$ cat src/rtl/count_wrap_tracker.sv
// Extends a 4-bit up-counter sample into {wrap_cnt, cnt} and flags non-unit jumps.
// Optional stall detection is enabled by defining CNT_STALL_DETECT_EN.
module count_wrap_tracker #(
   parameter int unsigned EXT_W     = 4,
   parameter int unsigned STALL_LIM = 8
) (
   input  logic             clk,
   input  logic             rst,
   input  logic [3:0]       cnt,
   input  logic             clr,
   output logic [EXT_W+3:0] ext_cnt,
   output logic             wrap_pulse,
   output logic             jump_err,
   output logic             stall,
   output logic [1:0]       state
);

   typedef enum logic [1:0] {
      ST_INIT  = 2'd0,
      ST_RUN   = 2'd1,
      ST_STALL = 2'd2
   } state_t;

   if (STALL_LIM < 2 || STALL_LIM > 255) begin : g_lim_check
      $error("STALL_LIM out of range 2..255");
   end

   state_t           r_state;
   state_t           w_next_state;
   logic [3:0]       r_prev;
   logic [EXT_W-1:0] r_wrap_cnt;
   logic             r_wrap_pulse;
   logic             r_jump_err;
   logic             w_active;
   logic             w_hold;
   logic             w_step;
   logic             w_wrap;
   logic             w_jump;

   assign w_active = (r_state != ST_INIT);
   assign w_hold   = (cnt == r_prev);
   assign w_wrap   = (r_prev == 4'hF) && (cnt == 4'h0);
   assign w_step   = (r_prev != 4'hF) && (cnt == r_prev + 4'd1);
   assign w_jump   = !(w_hold || w_step || w_wrap);

`ifdef CNT_STALL_DETECT_EN
   localparam logic [7:0] LP_STALL_LIM = 8'(STALL_LIM);

   logic [7:0] r_stall_cnt;
   logic [7:0] w_stall_cnt_inc;
   logic       w_stall_reached;

   assign w_stall_cnt_inc = (r_stall_cnt == 8'hFF) ? r_stall_cnt : r_stall_cnt + 8'd1;
   assign w_stall_reached = (w_stall_cnt_inc >= LP_STALL_LIM);

   // Any non-hold sample (or the INIT load) restarts the hold run.
   always_ff @(posedge clk) begin
      if (rst) begin
         r_stall_cnt <= '0;
      end else if (w_active && w_hold) begin
         r_stall_cnt <= w_stall_cnt_inc;
      end else begin
         r_stall_cnt <= '0;
      end
   end

   assign stall = (r_state == ST_STALL);
`else
   assign stall = 1'b0;
`endif

   always_comb begin
      w_next_state = r_state;
      unique case (r_state)
         ST_INIT: w_next_state = ST_RUN;
         ST_RUN: begin
`ifdef CNT_STALL_DETECT_EN
            if (w_hold && w_stall_reached) w_next_state = ST_STALL;
`endif
         end
         ST_STALL: if (!w_hold) w_next_state = ST_RUN;
         default:  w_next_state = ST_INIT;
      endcase
   end

   always_ff @(posedge clk) begin
      if (rst) r_state <= ST_INIT;
      else     r_state <= w_next_state;
   end

   // clr overrides a same-edge wrap increment or jump set, but the pulse still fires.
   always_ff @(posedge clk) begin
      if (rst) begin
         r_prev       <= '0;
         r_wrap_cnt   <= '0;
         r_wrap_pulse <= 1'b0;
         r_jump_err   <= 1'b0;
      end else begin
         r_prev       <= cnt;
         r_wrap_pulse <= w_active && w_wrap;
         if (clr) begin
            r_wrap_cnt <= '0;
            r_jump_err <= 1'b0;
         end else begin
            if (w_active && w_wrap) r_wrap_cnt <= r_wrap_cnt + 1'b1;
            if (w_active && w_jump) r_jump_err <= 1'b1;
         end
      end
   end

   assign ext_cnt    = {r_wrap_cnt, r_prev};
   assign wrap_pulse = r_wrap_pulse;
   assign jump_err   = r_jump_err;
   assign state      = r_state;

endmodule

$ cat config.mk
export PLATFORM = asap7
export DESIGN_NAME = count_wrap_tracker
export DESIGN_NICKNAME = d
export VERILOG_FILES = /design/src/rtl/count_wrap_tracker.sv
export SDC_FILE = /design/constraint.sdc
export NUM_CORES = 1
export LEC_CHECK = 0
export BUFFER_PORTS_ARGS = -buffer_cell BUFx4_ASAP7_75t_R
export CAP_MARGIN = 20
export CORE_MARGIN = 2.5
export CORE_UTILIZATION = 40
export CORNER = TC
export CTS_CLUSTER_DIAMETER = 40
export DETAILED_ROUTE_END_ITERATION = 10
export PLACE_DENSITY = 0.78
export SETUP_SLACK_MARGIN = 15.0
export SLEW_MARGIN = 10
export SYNTH_ARGS = -nofsm -noshare
export SYNTH_HDL_FRONTEND = slang
export SYNTH_SLANG_ARGS = --single-unit
$ cat constraint.sdc
# times in ps, capacitances in fF
create_clock -name clk -period 470 [get_ports clk]
set_input_delay 47 -clock clk [delete_from_list [all_inputs] [get_ports clk]]
set_output_delay 47 -clock clk [all_outputs]
set_load 5 [all_outputs]
$ cat asap7_excerpts/config.mk
# Some lines of asap7/config.mk
# A value set with ?= is a default, which the design's own settings replace.
export DONT_USE_CELLS          = *x1p*_ASAP7* *xp*_ASAP7*
export DONT_USE_CELLS          += SDF* ICG*
export IO_PLACER_H             ?= M4
export IO_PLACER_V             ?= M5
export MIN_ROUTING_LAYER       ?= M2
export MIN_CLK_ROUTING_LAYER   ?= M4
export MAX_ROUTING_LAYER       ?= M7
$ cat asap7_excerpts/tech.lef
# Some lines of asap7/lef/asap7_tech_1x_201209.lef
LAYER M1
  TYPE ROUTING ;
  DIRECTION VERTICAL ;
  PITCH 0.036 ;
  WIDTH 0.018 ;
END M1
LAYER M2
  TYPE ROUTING ;
  DIRECTION HORIZONTAL ;
  WIDTH 0.018 ;
  PITCH 0.045 0.036 ;
END M2
LAYER M3
  TYPE ROUTING ;
  DIRECTION VERTICAL ;
  PITCH 0.036 ;
  WIDTH 0.018 ;
END M3
LAYER M4
  TYPE ROUTING ;
  DIRECTION HORIZONTAL ;
  PITCH 0.048 ;
  WIDTH 0.024 ;
END M4
LAYER M5
  TYPE ROUTING ;
  DIRECTION VERTICAL ;
  PITCH 0.048 ;
  WIDTH 0.024 ;
END M5
LAYER M6
  TYPE ROUTING ;
  DIRECTION HORIZONTAL ;
  PITCH 0.064 ;
  WIDTH 0.032 ;
END M6
LAYER M7
  TYPE ROUTING ;
  DIRECTION VERTICAL ;
  PITCH 0.064 ;
  WIDTH 0.032 ;
  TYPE ROUTING ;
  DIRECTION VERTICAL ;
END M7
# Some lines of asap7/lef/asap7sc7p5t_28_R_1x_220121a.lef
SITE asap7sc7p5t
  CLASS CORE ;
  SIZE 0.054 BY 0.270 ;
END asap7sc7p5t
$ cat asap7_excerpts/setRC.tcl
# Some lines of asap7/setRC.tcl
# kohm/um and fF/um, for estimates until the routed wires are extracted.
set_layer_rc -layer M2 -resistance 4.62311E-02 -capacitance 1.84542E-01
set_layer_rc -layer M3 -resistance 3.63251E-02 -capacitance 1.53955E-01
set_layer_rc -layer M4 -resistance 2.03083E-02 -capacitance 1.89434E-01
set_layer_rc -layer M5 -resistance 1.93005E-02 -capacitance 1.71593E-01
set_layer_rc -layer M6 -resistance 1.18619E-02 -capacitance 1.76146E-01
set_layer_rc -layer M7 -resistance 1.25311E-02 -capacitance 1.47030E-01
set_wire_rc -signal -resistance 3.23151E-02 -capacitance 1.73323E-01
set_wire_rc -clock -resistance 5.13971E-02 -capacitance 1.44549E-01
$ cat asap7_excerpts/cells.lib
/* Parts of the Liberty data used for synthesis and timing (excerpt, values as in the source).
   Cells: for some kinds of gate, the type with the most total area after synthesis. It also covers
   part of the worst setup path after layout. Some of that path's arcs have their delay table, in
   full. All files have the units and conditions of the first. Other cells, attributes and tables
   are omitted. */
/* asap7/lib/NLDM/asap7sc7p5t_INVBUF_RVT_TT_nldm_220122.lib.gz */
library (asap7sc7p5t_INVBUF_RVT_TT_nldm_211120) {
  delay_model : table_lookup;
  capacitive_load_unit (1,ff);
  leakage_power_unit : "1pW";
  time_unit : "1ps";
  voltage_unit : "1V";
  input_threshold_pct_fall : 50;
  input_threshold_pct_rise : 50;
  nom_temperature : 25;
  nom_voltage : 0.7;
  output_threshold_pct_fall : 50;
  output_threshold_pct_rise : 50;
  slew_lower_threshold_pct_fall : 10;
  slew_lower_threshold_pct_rise : 10;
  slew_upper_threshold_pct_fall : 90;
  slew_upper_threshold_pct_rise : 90;
  operating_conditions (PVT_0P7V_25C) {
    process : 1;
    temperature : 25;
    voltage : 0.7;
  }
  cell (INVx1_ASAP7_75t_R) {
    area : 0.04374;
    leakage_power () {
      value : 51.1588;
    }
    pin (Y) {
      direction : output;
      function : "!A";
    }
    pin (A) {
      direction : input;
      capacitance : 0.619928;
    }
  }
}
/* asap7/lib/NLDM/asap7sc7p5t_SEQ_RVT_TT_nldm_220123.lib */
library (asap7sc7p5t_SEQ_RVT_TT_nldm_220123) {
  cell (DFFHQNx1_ASAP7_75t_R) {
    area : 0.2916;
    leakage_power () {
      value : 229.737;
    }
    pin (QN) {
      direction : output;
      function : "IQN";
    }
    pin (CLK) {
      direction : input;
      capacitance : 0.474736;
    }
    pin (D) {
      direction : input;
      capacitance : 0.558822;
    }
    ff (IQN,IQNN) {
      clocked_on : "CLK";
      next_state : "!D";
    }
  }
}
/* asap7/lib/NLDM/asap7sc7p5t_SIMPLE_RVT_TT_nldm_211120.lib.gz */
library (asap7sc7p5t_SIMPLE_RVT_TT_nldm_211120) {
  lu_table_template (delay_template_7x7_x1) {
    variable_1 : input_net_transition;
    variable_2 : total_output_net_capacitance;
  }
  cell (AND2x2_ASAP7_75t_R) {
    area : 0.08748;
    leakage_power () {
      value : 149.786;
    }
    pin (Y) {
      direction : output;
      function : "(A * B)";
    }
    pin (A) {
      direction : input;
      capacitance : 0.483326;
    }
    pin (B) {
      direction : input;
      capacitance : 0.526322;
    }
  }
  cell (AND3x2_ASAP7_75t_R) {
    area : 0.10206;
    pin (Y) {
      direction : output;
      function : "(A * B * C)";
      timing () {
        related_pin : "B";
        timing_sense : positive_unate;
        timing_type : combinational;
        cell_rise (delay_template_7x7_x1) {
          index_1 ("5, 10, 20, 40, 80, 160, 320");
          index_2 ("1.44, 2.88, 5.76, 11.52, 23.04, 46.08, 92.16");
          values ( \
            "27.904, 32.1262, 39.1463, 51.4735, 74.7174, 120.482, 211.726", \
            "29.0595, 33.2905, 40.3121, 52.6386, 75.8912, 121.662, 212.906", \
            "31.3807, 35.5937, 42.6091, 54.9426, 78.1903, 123.965, 215.21", \
            "35.785, 40.0174, 47.0362, 59.3252, 82.5819, 128.347, 219.592", \
            "42.7308, 47.1305, 54.3106, 66.9038, 90.23, 136.007, 227.258", \
            "52.5649, 57.1398, 64.5052, 77.1534, 100.608, 146.65, 237.858", \
            "66.2112, 71.3897, 79.162, 92.08, 115.594, 161.449, 252.999" \
          );
        }
      }
    }
    pin (A) {
      direction : input;
      capacitance : 0.590458;
    }
    pin (B) {
      direction : input;
      capacitance : 0.550805;
    }
    pin (C) {
      direction : input;
      capacitance : 0.584114;
    }
  }
  cell (OR4x1_ASAP7_75t_R) {
    area : 0.10206;
    leakage_power () {
      value : 88.8269;
    }
    pin (Y) {
      direction : output;
      function : "(A) + (B) + (C) + (D)";
    }
    pin (A) {
      direction : input;
      capacitance : 0.596175;
    }
    pin (B) {
      direction : input;
      capacitance : 0.551855;
    }
    pin (C) {
      direction : input;
      capacitance : 0.547777;
    }
    pin (D) {
      direction : input;
      capacitance : 0.567232;
    }
  }
  cell (OR4x2_ASAP7_75t_R) {
    area : 0.11664;
    pin (Y) {
      direction : output;
      function : "(A) + (B) + (C) + (D)";
      timing () {
        related_pin : "D";
        timing_sense : positive_unate;
        timing_type : combinational;
        cell_fall (delay_template_7x7_x1) {
          index_1 ("5, 10, 20, 40, 80, 160, 320");
          index_2 ("1.44, 2.88, 5.76, 11.52, 23.04, 46.08, 92.16");
          values ( \
            "45.4296, 50.1401, 57.5439, 69.523, 90.2096, 128.554, 203.711", \
            "46.4845, 51.2015, 58.6112, 70.5957, 91.2721, 129.644, 204.758", \
            "48.3462, 53.0483, 60.4721, 72.4576, 93.1224, 131.505, 206.642", \
            "51.7087, 56.423, 63.8221, 75.8434, 96.5163, 134.886, 210.027", \
            "57.3003, 62.1038, 69.6292, 81.6375, 102.422, 140.747, 215.881", \
            "65.2709, 70.2597, 78.069, 90.4628, 111.522, 150.211, 225.392", \
            "78.0544, 83.3712, 91.613, 104.494, 126.104, 165.046, 240.467" \
          );
        }
      }
    }
    pin (A) {
      direction : input;
      capacitance : 0.594252;
    }
    pin (B) {
      direction : input;
      capacitance : 0.551577;
    }
    pin (C) {
      direction : input;
      capacitance : 0.548324;
    }
    pin (D) {
      direction : input;
      capacitance : 0.565738;
    }
  }
  cell (XNOR2x2_ASAP7_75t_R) {
    area : 0.16038;
    leakage_power () {
      value : 236.537;
    }
    pin (Y) {
      direction : output;
      function : "(A * B) + (!A * !B)";
    }
    pin (A) {
      direction : input;
      capacitance : 0.972655;
    }
    pin (B) {
      direction : input;
      capacitance : 0.940348;
    }
  }
}
## Use of the excerpt's cells after synthesis

Cells by type:

| library cell | count | area of all instances (sq um) |
|---|---|---|
| DFFHQNx1 | 11 | 3.208 |
| XNOR2x2 | 4 | 0.642 |
| AND2x2 | 7 | 0.612 |
| INVx1 | 13 | 0.569 |
| OR4x1 | 4 | 0.408 |
| AND3x2 | 2 | 0.204 |
| OR4x2 | 1 | 0.117 |
| other types (13) | 25 | 2.493 |
| total | 67 | 8.252 |

## Slew, load and delay along the final worst setup path

Loads are pin plus wire capacitance. Wire resistance can move a delay away from a plain table lookup.

- Kind: reg-to-reg
- Launch clock arrival: 40.1 ps

Arc by arc:

| library cell | pins | transitions | input wire delay (ps) | input slew (ps) | fanout | load (fF) | arc delay (ps) |
|---|---|---|---|---|---|---|---|
| DFFHQNx1 | CLK to QN | rise to fall | 0.0 | 21.0 | 7 | 5.14 | 73.8 |
| OR4x1 | A to Y | fall to fall | 0.4 | 51.5 | 4 | 2.75 | 53.1 |
| OR4x2 | D to Y | fall to fall | 0.3 | 29.2 | 3 | 3.14 | 55.2 |
| OAI21x1 | A2 to Y | fall to rise | 0.2 | 23.7 | 1 | 0.61 | 14.3 |
| AND3x2 | B to Y | rise to rise | 0.0 | 19.1 | 1 | 0.63 | 28.8 |

- Arrival: 266.2 ps
- Data required time: 500.5 ps
- Setup slack: 234.3 ps

==> flow_metrics.env <==
export IMPL_path_cells="OR4x1 -> OR4x2 -> OAI21x1 -> AND3x2"
export IMPL_slew_headroom_pct=82.1
export IMPL_peakVddDrop_mv=1.74
export IMPL_via_count=563
export IMPL_cp_top_family="simple AND/OR/NAND/NOR gates"
export IMPL_layout_drive_gt1_share_pct=46.5
export IMPL_startpoint="r_prev[1]"
export IMPL_cts_tree="built"
export IMPL_ff_latch_area_um2=3.21
export IMPL_clk_root_buffer_cell="BUFx2"
export IMPL_worst_path_stages=4
export IMPL_clock_latency_ps=40
export IMPL_die_y_um=9.54
export IMPL_crit_path_max_fanout=7
export IMPL_core_um2=19.4
export IMPL_cp_arrival_ps=266
export IMPL_diodes=0
export IMPL_synth_area_um2=8.25
export IMPL_gp_congestion=0.453
export IMPL_hold_path_startpoint="rst"
export IMPL_wl_m2_um=51
export IMPL_ant_nets=0
export IMPL_path_buf_inv=0
export IMPL_endpoint_kind="flip-flop"
export IMPL_ys_warn_count=1
export IMPL_synth_xor_area_share_pct=12.0
export IMPL_grt_max_degree=8
export IMPL_drtIter0Drc=17
export IMPL_clk_pin_slew_worst_paths_ps=24
export IMPL_cts_buffers=3
export IMPL_ctsResizeCount=0
export IMPL_dr_wl_m3_um=67
export IMPL_hpwl_um=143
export IMPL_route_detailed_drc=0
export IMPL_p_leak_nw=10.2
export IMPL_drt_pass1_iterations=2
export IMPL_finalCritPeriodShare_pct=50.1
export IMPL_ys_seq_area_share_pct=38.9
export IMPL_yosysUniqueCellTypes=20
export IMPL_grt_pass1_wl_um=262
export IMPL_hold_viol=0
export IMPL_die_w_um=9.54
export IMPL_crit_end="r_wrap_cnt[2]"
export IMPL_critPathLaunchType="flip-flop"
export IMPL_cts_num_sinks=11
export IMPL_synth_avg_cell_area_um2=0.123
export IMPL_dp_slack_ps=229
export IMPL_finalClockSkew_ps=1.10
export IMPL_hp_class="in -> reg"
export IMPL_fillCellCount=111
export IMPL_die_area_um2=91.0
export IMPL_cts_max_level=1
export IMPL_setup_ws_ps=234
export IMPL_synth_comb_area_leader="simple AND/OR/NAND/NOR gates"
export IMPL_layout_cells_non_filler=118
export IMPL_fmax_mhz=4240
export IMPL_pwr_density_cell_mw_per_mm2=5870
export IMPL_cpPeakStageDelay_ps=74
export IMPL_period_minus_slack_ps=236
export IMPL_overflow=0
export IMPL_wl_per_cell_um=1.35
export IMPL_synthSimpleGateAreaFrac_pct=24.7
export IMPL_cap_violations=0
export IMPL_multi_input_area_um2=4.21
export IMPL_wl_um=159
export IMPL_nets=94
export IMPL_setup_violations_final=0
export IMPL_syn2layout_area_growth_pct=35.3
export IMPL_dp_cells=114
export IMPL_grt_pass1_vias=551
export IMPL_outcome="finished clean"
export IMPL_yosys_area_share_adder_pct=0
export IMPL_critPathSlowestCell="DFFHQNx1"
export IMPL_synthCells=67
export IMPL_critical_path_class="reg -> reg"
export IMPL_timing_setup_tns_ps=0
export IMPL_ios=20
export IMPL_grt_usage_pct=2.38
export IMPL_r2r_start="r_prev[1]"
export IMPL_initial_core_util_pct=42.6
export IMPL_io_buffer_count=17
export IMPL_r2r_slack_ps=234
export IMPL_worstRegToRegCells=4
export IMPL_cp_required_ps=501
export IMPL_ys_ff_latch=11
export IMPL_cts_setup_buffers=0
export IMPL_postCtsHoldBufs=0
export IMPL_rows=16
export IMPL_synth_compound_area_share_pct=14.3
export IMPL_drv_slew=0
export IMPL_rsz0062_at_grt="no"
export IMPL_clockBufferDepth=2
export IMPL_reg2reg_to="r_wrap_cnt[2]"
export IMPL_dr_wl_m4_um=18
export IMPL_viasPerCell=4.77
export IMPL_tightest_slew_ps=57.3
==> kinds of logic after synthesis <==
kind of cell              count (synthesis)
buffers and inverters                    16
DFF                                      11
and+or+nand+nor                          22
xor gates and xnor gates                  6
other                                     1
AOI/OAI and AO/OA                        11
==> stage by stage <==
step           total power [mW]  hold WS, ps  area, µm²  utilization (%)
3_5_place_dp             0.0414         70.2       10.7             55.5
2_1_floorplan            0.0378         44.4       8.30                -
4_1_cts                  0.0660         20.8       11.2             57.7
3_3_place_gp             0.0413         70.0       10.7             55.5
5_1_grt                  0.0678         18.5       11.2             57.7
6_report                 0.0655         21.5       11.2             57.7
==> cells in the mapped netlist <==
master / instances / area [µm²]
AND2x2: 7 / 0.612
AND3x2: 2 / 0.204
AO21x1: 4 / 0.350
AO221x1: 1 / 0.146
AOI21x1: 1 / 0.117
BUFx2: 3 / 0.219
DFFHQNx1: 11 / 3.21
INVx1: 13 / 0.569
NAND2x1: 1 / 0.0875
NOR2x1: 3 / 0.262
OA211x2: 2 / 0.233
OA21x2: 1 / 0.102
OAI21x1: 2 / 0.233
OR2x2: 2 / 0.175
OR3x1: 2 / 0.175
OR4x1: 4 / 0.408
OR4x2: 1 / 0.117
TIELOx1: 1 / 0.0437
XNOR2x1: 2 / 0.350
XNOR2x2: 4 / 0.642
==> cell type report <==
class                   count  share of cell area (%)
multi-input cells          39                    37.7
flip-flops and latches     11                    28.7
repair buffers             17                    15.5
well taps                  32                    8.36
inverters                  13                    5.09
clock buffers               4                    3.79
tie cells                   2                   0.783
==> worst min-delay path by stage <==
stage / endpoint / slack, ps / depth (start not counted)
floorplan: wrap_pulse / 44 / 1
global placement: wrap_pulse / 70 / 2
detailed placement: wrap_pulse / 70 / 2
CTS: wrap_pulse / 21 / 2
global route: wrap_pulse / 18 / 2
finish: wrap_pulse / 22 / 2
==> flip-flops by register name, indices dropped and copies added, names as in the netlist <==
signal	flops
r_prev	4
state	1
jump_err	1
wrap_pulse	1
r_wrap_cnt	4
==> layout by cell type (no fill, tap or decap), types with 3 or more instances in the layout <==
master	synthesis	layout
OR4x1	4	4
DFFHQNx1	11	11
AO21x1	4	4
AND2x2	7	7
BUFx4	0	17
BUFx2	3	3
NOR2x1	3	3
INVx1	13	13
XNOR2x2	4	4
==> routing by layer <==
metal	vias to the layer above	part of all wire [%]	track usage (%)
M4	16	11	1.23
M1	244	-	-
M6	0	0	0
M3	31	42	3.82
M5	0	14	2.52
M2	272	32	4.37
M7	-	0	0
==> where the power goes <==
| group | total (mW) | internal [mW] | switching [mW] |
|---|---|---|---|
| combinational | 0.0110 | 0.00579 | 0.00522 |
| clock | 0.0253 | 0.0154 | 0.00992 |
| sequential | 0.0292 | 0.0281 | 0.00112 |
(Power assumes the default switching activity.)
